<file path="src/rtl/booth_mult_r4.sv">
// Sequential radix-4 (modified) Booth multiplier, two multiplier bits per clock.
// Operands are extended by two bits on capture so signed and unsigned share one datapath.
module booth_mult_r4 #(
    parameter int unsigned WIDTH = 8
) (
    input  logic                 clk,
    input  logic                 rst,
    input  logic                 start,
    input  logic                 signed_mode,
    input  logic [WIDTH-1:0]     multiplicand,
    input  logic [WIDTH-1:0]     multiplier,
    output logic                 busy,
    output logic                 done,
    output logic [2*WIDTH-1:0]   product
);

    localparam int unsigned E  = WIDTH + 2;
    localparam int unsigned N  = E / 2;
    localparam int unsigned CW = $clog2(N + 1);
    localparam int unsigned PW = 2 * WIDTH;

    // Reject odd or too-narrow operand widths at elaboration
    if (((WIDTH % 2) != 0) || (WIDTH < 4)) begin : g_bad_width
        $error("booth_mult_r4: WIDTH must be even and >= 4");
    end

    typedef enum logic [1:0] {
        S_IDLE = 2'd0,
        S_CALC = 2'd1,
        S_DONE = 2'd2
    } state_t;

    state_t          state_q, state_d;
    logic [E:0]      a_q, a_d;
    logic [E-1:0]    qs_q, qs_d;
    logic            qm1_q, qm1_d;
    logic [E:0]      mx_q, mx_d;
    logic [CW-1:0]   cnt_q, cnt_d;
    logic            busy_q, busy_d;
    logic            done_q, done_d;
    logic [PW-1:0]   product_q, product_d;

    logic [E:0]      mx2_c;
    logic [E:0]      addend_c;
    logic [E:0]      sum_c;
    logic [2*E+1:0]  shifted_c;
    logic [PW-1:0]   result_c;
    logic            msign_c;
    logic            qsign_c;

    // Booth recoding, accumulate and 2-bit arithmetic shift for one iteration
    always_comb begin
        mx2_c    = {mx_q[E-1:0], 1'b0};
        addend_c = '0;
        case ({qs_q[1:0], qm1_q})
            3'b001, 3'b010: addend_c = mx_q;
            3'b011:         addend_c = mx2_c;
            3'b100:         addend_c = -mx2_c;
            3'b101, 3'b110: addend_c = -mx_q;
            default:        addend_c = '0;
        endcase
        sum_c     = a_q + addend_c;
        shifted_c = $signed({sum_c, qs_q, qm1_q}) >>> 2;
        result_c  = PW'({a_q, qs_q});
        msign_c   = signed_mode & multiplicand[WIDTH-1];
        qsign_c   = signed_mode & multiplier[WIDTH-1];
    end

    // Next-state and register-update logic
    always_comb begin
        state_d   = state_q;
        a_d       = a_q;
        qs_d      = qs_q;
        qm1_d     = qm1_q;
        mx_d      = mx_q;
        cnt_d     = cnt_q;
        busy_d    = busy_q;
        done_d    = 1'b0;
        product_d = product_q;
        case (state_q)
            S_IDLE: begin
                if (start) begin
                    a_d     = '0;
                    qs_d    = {{2{qsign_c}}, multiplier};
                    qm1_d   = 1'b0;
                    mx_d    = {{3{msign_c}}, multiplicand};
                    cnt_d   = '0;
                    busy_d  = 1'b1;
                    state_d = S_CALC;
                end
            end
            S_CALC: begin
                a_d   = shifted_c[2*E+1:E+1];
                qs_d  = shifted_c[E:1];
                qm1_d = shifted_c[0];
                cnt_d = cnt_q + CW'(1);
                if (cnt_q == CW'(N - 1)) begin
                    state_d = S_DONE;
                end
            end
            S_DONE: begin
                product_d = result_c;
                done_d    = 1'b1;
                busy_d    = 1'b0;
                state_d   = S_IDLE;
            end
            default: begin
                state_d = S_IDLE;
                busy_d  = 1'b0;
            end
        endcase
    end

    // State and datapath registers with synchronous reset
    always_ff @(posedge clk) begin
        if (rst) begin
            state_q   <= S_IDLE;
            a_q       <= '0;
            qs_q      <= '0;
            qm1_q     <= 1'b0;
            mx_q      <= '0;
            cnt_q     <= '0;
            busy_q    <= 1'b0;
            done_q    <= 1'b0;
            product_q <= '0;
        end else begin
            state_q   <= state_d;
            a_q       <= a_d;
            qs_q      <= qs_d;
            qm1_q     <= qm1_d;
            mx_q      <= mx_d;
            cnt_q     <= cnt_d;
            busy_q    <= busy_d;
            done_q    <= done_d;
            product_q <= product_d;
        end
    end

    assign busy    = busy_q;
    assign done    = done_q;
    assign product = product_q;

endmodule

</file>
<file path="config.mk">
export PLATFORM = asap7
export DESIGN_NAME = booth_mult_r4
export DESIGN_NICKNAME = d
export VERILOG_FILES = /design/src/rtl/booth_mult_r4.sv
export SDC_FILE = /design/constraint.sdc
export NUM_CORES = 1
export LEC_CHECK = 0
export BUFFER_PORTS_ARGS = -buffer_cell BUFx2_ASAP7_75t_R
export CORE_MARGIN = 3
export CORE_UTILIZATION = 45
export CORNER = BC
export DETAILED_ROUTE_END_ITERATION = 7
export PLACE_DENSITY = 0.69
export SLEW_MARGIN = 20
export SYNTH_ARGS = -nofsm -noshare
export SYNTH_HDL_FRONTEND = slang
export SYNTH_SLANG_ARGS = --single-unit
</file>
<file path="constraint.sdc">
# times in ps, capacitances in fF
create_clock -name clk -period 520 [get_ports clk]
set_clock_uncertainty 15 [all_clocks]
set_input_delay 156 -clock clk [delete_from_list [all_inputs] [get_ports clk]]
set_output_delay 156 -clock clk [all_outputs]
set_load 5 [all_outputs]
</file>
==> results of run 1 <==
## worst min path at each step
stage / start / end / slack, ps / depth (start not counted)
after floorplan: qs_q[2] / qs_q[2] / 27 / 1
after global placement: qs_q[4] / qs_q[4] / 30 / 1
after detailed placement: qs_q[6] / qs_q[6] / 29 / 1
after CTS: qs_q[6] / qs_q[6] / 32 / 1
after global routing: qs_q[4] / qs_q[4] / 33 / 1
final: qs_q[6] / qs_q[6] / 31 / 1
## power by group through the flow
| stage | clock network [mW] | logic (mW) | registers (mW) |
|---|---|---|---|
| 2_1_floorplan | 0 | 0.104 | 0.171 |
| 3_3_place_gp | 0 | 0.101 | 0.180 |
| 3_5_place_dp | 0 | 0.101 | 0.180 |
| 4_1_cts | 0.0812 | 0.102 | 0.175 |
| 5_1_grt | 0.0852 | 0.106 | 0.176 |
| 6_report | 0.0807 | 0.102 | 0.175 |
## metal layers
metal	share of wire, %	vias up	global-route usage (%)
M6	0	0	0
M5	4.1	0	1.526
M3	44	182	7.922
M2	41	1943	10.50
M7	0	-	0
M1	-	1378	-
M4	11	31	1.518
## sequential cells by signal (all words and copies together), names as in the netlist
name     flops
a_q          9
busy         1
cnt_q        3
done         1
mx_q         9
product     16
qm1_q        1
qs_q        10
state_q      2
## cells in the mapped netlist, types with 6 or more instances
cell type	number
AND2x2	21
AND3x1	15
AO21x1	20
AOI211x1	8
BUFx2	22
BUFx3	6
DFFHQNx1	52
INVx1	43
NAND2x1	32
NOR2x1	11
OA211x2	35
OA21x2	22
OA22x2	6
OR2x2	16
OR3x1	12
XNOR2x2	16
## kinds of logic after synthesis
logic type	after synthesis
and+or+nand+nor	117
buffers and inverters	74
DFF	52
AOI/OAI and AO/OA	120
xor gates and xnor gates	22
adders and majority gates	6
## cell type report
cell class,instances,area [µm²]
Clock buffer,5,0.3645
Timing Repair Buffer,38,2.785
Tap cell,74,2.158
Fill cell,539,51.63
Multi-Input combinational cell,265,29.60
Clock inverter,3,0.5395
Sequential cell,52,15.16
Inverter,43,1.881
## worst max-delay path, stage by stage, from the launching register on
cell,delay [ps]
DFFHQNx1,84
NAND2x1,37
NAND2x1,16
OA21x2,22
OAI22x1,14
FAx1,29
AO21x1,21
OA211x2,25
AO221x1,24
AO222x2,34
AO31x2,17
AO32x1,24
XOR2x2,22
OA21x2,18
OAI21x1,8
==> impl_metrics.yaml, run 1 <==
synth:
  synth_compound_area_share_pct: 29.61
  synth_xor_area_share_pct: 7.238
  syn_avg_cell_area_um2: 0.1257
  synth_area_um2: 49.15
  synth_top_cell_area_share_pct: 30.85
  synthArstFlopShare_pct: 0
  yosysSeqAreaShare_pct: 30.85
  synth_nets: 413
  synth_seq_cells: 52
  synthCells: 391
  synth_flop_cell: "DFFHQNx1"
  synth-simple-area-share_pct: 21.48
  synth_adder_area_share_pct: 1.899
  ys_top_cells_by_area: "DFFHQNx1 31%, OA211x2 8.3%, NAND2x1 5.7%, XNOR2x2 5.2%, OA21x2 4.6%"
  ys.warnings.count: 1
  ys_types: 43
  netlist.top_cell.by_area: "DFFHQNx1"
  synth_comb_area_leader: "compound AO/OA/AOI/OAI gates"
sta:
  finalHoldWorstSlack_ps: 31.35
  hold_viol_final: 0
  rsz0062_at_grt: "no"
  fmax_ghz: 2.374
  slew_headroom_pct: 56.28
  setup_viol: 0
  min_period_over_period_pct: 81.01
  setup_tns_ps: 0
  fin_ws_ps: 98.76
  maxSlewViolCount: 0
  fin_crit_ps: 421.2
  worst_pin_slew_ps: 139.9
cells_and_area:
  most-common-layout-cells: "52 x DFFHQNx1, 43 x INVx1, 42 x BUFx2"
  final_common_cell: "DFFHQNx1"
  final_util_pct: 50.41
  design_area_um2: 52.49
  final_cells: 480
  layout-drive-gt1-share_pct: 44.33
  nets: 427
  n_antenna_cell: 0
  syn_to_final_growth_pct: 6.794
detailed_routing:
  firstDrtPassIters: 3
  route.m4.wl_um: 105
  drc: 0
  num_vias: 3534
  drtAntennaViolNets: 0
  m2_length_um: 412
  drtIter0Drc: 81
  vias_per_cell: 7.363
  wl_per_cell_um: 2.079
  m3_length_um: 438
  routed_wirelength_um: 998
power:
  seqPwrFrac_pct: 49.0
  p_int_mw: 0.2361
  switchingPower_mw: 0.1214
  cellPowerDensity_mw_per_mm2: 6812
  pwr-share-comb_pct: 28.5
  p_leak_nw: 34.96
  vdd_drop_max_uv: 2162
  p_clk_share_pct: 22.6
  power_mw: 0.3575
  p_sw_share_pct: 33.95
clocking:
  clk_latency_ps: 46
  cts_resized: 0
  root_buffer: "BUFx2"
  ctsHoldBuffers: 0
  cts_buffer_depth: 2
  post-cts-setup-buffers: 0
  clk_pin_slew_worst_paths_ps: 44
  cts_tree: "done"
  clock-sinks: 52
  cts_made_buffers: 5
  htreeDepth: 2
flow_run:
  max_cap_viol_count: 0
placement:
  dp.final_hpwl_um: 765.4
  placed_area_um2: 51.58
  gp_congestion: 0.5515
  dp.cells: 472
  portBuffers: 37
  place_ws_ps: 104.7
global_route:
  grt_pass1_vias: 3142
  groute.usage.overall_pct: 4.401
  grt_overflow_total: 0
  grt_pass1_wl_um: 1568
  grt_max_degree: 25
setup_path:
  worstRegToRegCells: 14
  crit_path_start_kind: "flip-flop"
  startpoint: "qs_q[0]"
  path_max_fanout: 17
  rrSetupSlack_ps: 99
  crit_path_end_kind: "flip-flop"
  r2r_start: "qs_q[0]"
  cp_data_arrival_time_ps: 442
  cp-endpoint: "a_q[9]"
  reg2reg_to: "a_q[9]"
  crit_type: "reg2reg"
  cp_data_required_time_ps: 541
floorplanning:
  io_pins: 38
  coreArea_um2: 104.1
  die_area_um2: 270.6
  rows: 37
  start_util_pct: 47.21
  die_y_um: 16.45
  die_w_um: 16.45
status:
  outcome: "finished, final reports clean"
worst_hold_path:
  hold_path.class: "reg2reg"
No activity file was read; power rests on OpenSTA's default activity.
==> inputs of run 2 (changes only) <==
Settings changed: ABC_AREA set to 1, PLACE_DENSITY 0.69 to 0.72.
Clock period 520 ps to 350 ps, I/O delays scaled along.
==> run 2 against run 1 <==
Count of clock-buffer cells in the layout increased by 1. Wire length is 6.0% lower. Die area increased by 0.96%. Hold slack got worse by 10 ps. Design area grew 5.1%. Register-to-register slack worse by 85 ps. Sequential share of layout area is 1.4 points lower. Worst setup slack lost 85 ps. Non-clock buffer count is 9 higher.
==> impl_metrics.yaml, run 2 <==
power:
  p_int_mw: 0.3410
  p_leak_nw: 35.64
  p_clk_share_pct: 19.6
  p_sw_share_pct: 37.30
  switchingPower_mw: 0.2029
  pwr-share-comb_pct: 33.7
  seqPwrFrac_pct: 46.6
  cellPowerDensity_mw_per_mm2: 9859
  vdd_drop_max_uv: 2652
detailed_routing:
  route.m4.wl_um: 81
  m3_length_um: 429
  firstDrtPassIters: 4
  vias_per_cell: 6.405
  m2_length_um: 382
  drtAntennaViolNets: 0
  wl_per_cell_um: 1.760
  drtIter0Drc: 76
  routed_wirelength_um: 938
  drc: 0
  num_vias: 3414
synth:
  ys_types: 33
  synthArstFlopShare_pct: 0
  synth_flop_cell: "DFFHQNx1"
  netlist.top_cell.by_area: "DFFHQNx1"
  syn_avg_cell_area_um2: 0.1202
  synthCells: 415
  synth_top_cell_area_share_pct: 30.39
  synth_area_um2: 49.89
  synth_seq_cells: 52
  synth_nets: 437
  ys_top_cells_by_count: "74 x INVx1, 52 x DFFHQNx1, 50 x NAND2x1, 31 x OA21x2, 22 x NOR2x1"
  ys.warnings.count: 1
  yosysSeqAreaShare_pct: 30.39
  ys_top_cells_by_area: "DFFHQNx1 30%, NAND2x1 8.8%, INVx1 6.5%, OA21x2 6.3%, AOI21x1 4.7%"
  yosysMostFrequentCell: "INVx1"
cells_and_area:
  regArea_um2: 15.19
  design_area_um2: 55.17
  nFillCells: 579
  most-common-layout-cells: "74 x INVx1, 50 x NAND2x1, 50 x DFFHQNx1"
  largest_reg_flops: 16
  syn_to_final_growth_pct: 10.58
  multi_input_area_um2: 29.74
  n_antenna_cell: 0
  final_common_cell: "INVx1"
  nets: 478
  layout-drive-gt1-share_pct: 33.04
clocking:
  htreeDepth: 2
  clk_pin_slew_worst_paths_ps: 37
  clock-sinks: 52
  root_buffer: "BUFx2"
  ctsHoldBuffers: 0
  cts_made_buffers: 5
  clk_latency_ps: 45
  cts_tree: "done"
  cts_buffer_depth: 2
floorplanning:
  coreArea_um2: 107.5
  die_y_um: 16.53
  die_area_um2: 273.2
  die_w_um: 16.53
  rows: 38
  start_util_pct: 46.42
  io_pins: 38
setup_path:
  crit_path_end_kind: "flip-flop"
  cp_data_required_time_ps: 368
  r2r_start: "qm1_q"
  cp_data_arrival_time_ps: 354
  path_max_fanout: 6
  crit_type: "reg2reg"
  crit_path_start_kind: "flip-flop"
  startpoint: "qm1_q"
sta:
  setup_viol: 0
  fmax_ghz: 2.975
  rsz0062_at_grt: "no"
  hold_viol_final: 0
  fin_crit_ps: 336.1
  slew_headroom_pct: 74.15
  worst_pin_slew_ps: 82.72
  setup_tns_ps: 0
  maxSlewViolCount: 0
  min_period_over_period_pct: 96.03
global_route:
  groute.usage.overall_pct: 4.258
  grt_pass1_wl_um: 1537
  grt_max_degree: 42
  grt_pass1_vias: 3254
  grt_overflow_total: 0
placement:
  gp_congestion: 0.5832
  dp.final_hpwl_um: 780.3
  portBuffers: 37
  placed_area_um2: 54.34
worst_hold_path:
  worstHoldStart: "a_q[0]"
  hold_path.class: "reg2reg"
status:
  outcome: "finished, final reports clean"
flow_run:
  max_cap_viol_count: 0
[run 2: cell types whose count changed after synthesis, sizes merged, moves of 12 or more]
cell / change
OAI21: +17
NAND2: +29
AND2: -14
XNOR2: -18
NAND3: +12
OA211: -17
INV: +40
AOI21: +17
OR2: -14
OR3: -12
BUF: -18
NOR2: +16
[run 2: layer usage]
layer | up-vias | part of all wire (%) | global-route usage, %
M7 | - | 0 | 0
M6 | 0 | 0 | 0
M5 | 0 | 4.7 | 1.757
M4 | 22 | 8.6 | 1.323
M3 | 133 | 46 | 7.989
M2 | 1835 | 41 | 9.647
M1 | 1424 | - | -
[run 2: worst max-delay path, stage by stage, from the launching register on]
cell and delay [ps]:
DFFHQNx2 57, XOR2x2 33, NAND2x2 19, INVx4 12
AO221x1 27, FAx1 22, INVx1 15, FAx1 28
AOI21x1 16, OAI21x1 17, OAI21x1 17, AND2x4 20
OAI21x1 9, NAND2x1 8, AOI21x1 9
[run 2: timing repair]
action	4_1_cts	5_1_grt
setup buffers	0	2
endpoints found under the setup margin	0	1
gates resized for setup	0	2
[run 2: final timing paths]
check | to | slack (ps) | cells after the start
worst max-delay path | a_q[7] | 14 | 14
worst min-delay path | a_q[0] | 21 | 1
worst max register to register | a_q[7] | 14 | 14
worst min register to register | a_q[0] | 21 | 1
[run 2: layout make-up]
class / instances / share of cell area, %
clock inverter: 2 / 0.3436
tap: 76 / 4.017
sequential: 52 / 27.54
timing repair buffer: 47 / 6.475
clock buffer: 6 / 0.7928
multi-input combinational: 267 / 53.91
inverter: 83 / 6.924
[run 2: kinds of logic (layout without fill, tap and decap cells)]
family | after synthesis | count (layout) | synth area share [%]
AO/OA/AOI/OAI | 125 | 125 | 27.76
XOR/XNOR | 9 | 9 | 2.981
adder cells (fa/ha/maj) | 4 | 4 | 1.344
buffers and inverters | 96 | 138 | 9.994
flip-flops | 52 | 52 | 30.39
AND/OR/NAND/NOR | 129 | 129 | 27.53
[run 2: stage by stage]
stage	cells	setup slack, ps	util, %	hold WS [ps]	total power, mW
after floorplan	415	8.235	-	18.44	0.4256
after global placement	523	12.89	50.56	19.37	0.4433
after detailed placement	523	7.820	50.56	19.55	0.4449
after CTS	531	2.136	51.14	21.42	0.5450
after global routing	533	3.154	51.33	22.80	0.5607
final	533	13.90	51.33	21.33	0.5439
[run 2: power by group through the flow]
| stage | logic (mW) | clock network, mW | registers, mW |
|---|---|---|---|
| after floorplan | 0.165 | 0 | 0.260 |
| after global placement | 0.181 | 0 | 0.262 |
| after detailed placement | 0.183 | 0 | 0.262 |
| after CTS | 0.183 | 0.108 | 0.254 |
| after global routing | 0.192 | 0.114 | 0.255 |
| final | 0.183 | 0.107 | 0.254 |
==> inputs of run 3 (changes only) <==
Settings changed: CTS_BUF_LIST set to BUFx16f_ASAP7_75t_R.
==> run 3 against run 2 <==
Worst setup slack got worse by 1.2 ps. Hold slack got worse by 1.6 ps. Design area up 2.2%. Non-clock buffer count did not move. Wire length increased by 0.64%. Global-route usage up 0.076 points. Fmax fell by 0.35%. Register-to-register slack about the same. Highest routed layer unchanged.
==> impl_metrics.yaml, run 3 (synthesis results as in run 2) <==
sta:
  finalHoldWorstSlack_ps: 19.71
  hold_viol_final: 0
  fin_ws_ps: 12.73
  fin_crit_ps: 337.3
  fmax_ghz: 2.965
  min_period_over_period_pct: 96.36
  rsz0062_at_grt: "no"
  setup_tns_ps: 0
  slew_headroom_pct: 74.10
  worst_pin_slew_ps: 82.89
  maxSlewViolCount: 0
  setup_viol: 0
worst_hold_path:
  hold_path.class: "reg2reg"
clocking:
  cts_tree: "done"
  htreeDepth: 2
  root_buffer: "BUFx16f"
  clk_latency_ps: 34
  cts_made_buffers: 5
  cts_buffer_depth: 2
  clock-sinks: 52
  clk_pin_slew_worst_paths_ps: 14
cells_and_area:
  multi_input_area_um2: 29.74
  nets: 478
  syn_to_final_growth_pct: 13.00
  layout-drive-gt1-share_pct: 32.82
  regArea_um2: 15.19
  largest_reg_flops: 16
  nFillCells: 568
  design_area_um2: 56.38
  n_antenna_cell: 0
  final_common_cell: "INVx1"
  most-common-layout-cells: "75 x INVx1, 50 x NAND2x1, 50 x DFFHQNx1"
flow_run:
  max_cap_viol_count: 0
setup_path:
  cp_data_required_time_ps: 358
  crit_type: "reg2reg"
  crit_path_end_kind: "flip-flop"
  cp_data_arrival_time_ps: 345
  crit_path_start_kind: "flip-flop"
  path_max_fanout: 6
  rrSetupSlack_ps: 13
global_route:
  groute.usage.overall_pct: 4.334
  grt_pass1_vias: 3262
  grt_overflow_total: 0
  grt_max_degree: 42
  grt_pass1_wl_um: 1551
floorplanning:
  die_y_um: 16.53
  start_util_pct: 46.42
  io_pins: 38
  coreArea_um2: 107.5
  die_area_um2: 273.2
  die_w_um: 16.53
  rows: 38
placement:
  placed_area_um2: 54.34
  place_ws_ps: 7.820
  dp.final_hpwl_um: 780.3
  portBuffers: 37
  gp_congestion: 0.5832
detailed_routing:
  routed_wirelength_um: 944
  num_vias: 3392
  vias_per_cell: 6.364
  wl_per_cell_um: 1.771
  drtIter0Drc: 89
  drtAntennaViolNets: 0
  firstDrtPassIters: 4
  drc: 0
status:
  outcome: "finished, final reports clean"
power:
  p_leak_nw: 36.91
  vdd_drop_max_uv: 4295
  cellPowerDensity_mw_per_mm2: 11840
run 3: changes by cell type in the layout (fill, tap and decap cells not counted):
cell     previous run  this run
BUFx2              43        37
BUFx16f             0         5
INVx1              74        75
run 3: worst paths after layout:
kind / startpoint / depth (start not counted) / to
worst max-delay path: qs_q[0] / 14 / a_q[7]
worst min-delay path: a_q[0] / 1 / a_q[0]
worst max register to register: qs_q[0] / 14 / a_q[7]
worst min register to register: a_q[0] / 1 / a_q[0]
run 3: critical path: stages (launching register included):
cell and delay [ps]:
DFFHQNx2 52, XOR2x2 33, NAND2x2 17, INVx4 12
AO221x1 27, FAx1 27, INVx1 16, FAx1 28
AOI21x1 15, OAI21x1 17, OAI21x1 17, AND2x4 20
OAI21x1 9, NAND2x1 8, AOI21x1 9
run 3: layout make-up:
type,count,share of cell area (%)
Tap cell,76,3.931
Multi-Input combinational cell,267,52.75
Inverter,83,6.775
Timing Repair Buffer,47,6.336
Sequential cell,52,26.95
Clock inverter,3,0.4138
Clock buffer,5,2.845
run 3: metrics by stage:
stage | std cells | utilization [%] | total power [mW]
5_1_grt | 533 | 52.46 | 0.6859
3_5_place_dp | 523 | 50.56 | 0.4449
6_report | 533 | 52.46 | 0.6674
2_1_floorplan | 415 | - | 0.4256
3_3_place_gp | 523 | 50.56 | 0.4433
4_1_cts | 531 | 52.27 | 0.6687
run 3: metal layers:
metal  track usage [%]  vias to the layer above  wire, µm
M3               8.165                      117       439
M1                   -                     1424         -
M5               1.890                        0        45
M6                   0                        0         0
M7                   0                        -         0
M4               1.410                       22        79
M2               9.635                     1829       380
run 3: report_power, final:
part           switching, mW  internal [mW]
combinational          0.111         0.0728
sequential            0.0131          0.243
clock                 0.0921          0.135
total                  0.217          0.451
run 3: what timing repair did:
item | 4_1_cts | 5_1_grt
hold buffers | 0 | 0
gates resized for setup | 0 | 2
setup buffers | 0 | 2
setup endpoints to repair | 0 | 1
hold endpoints to repair | 0 | 0
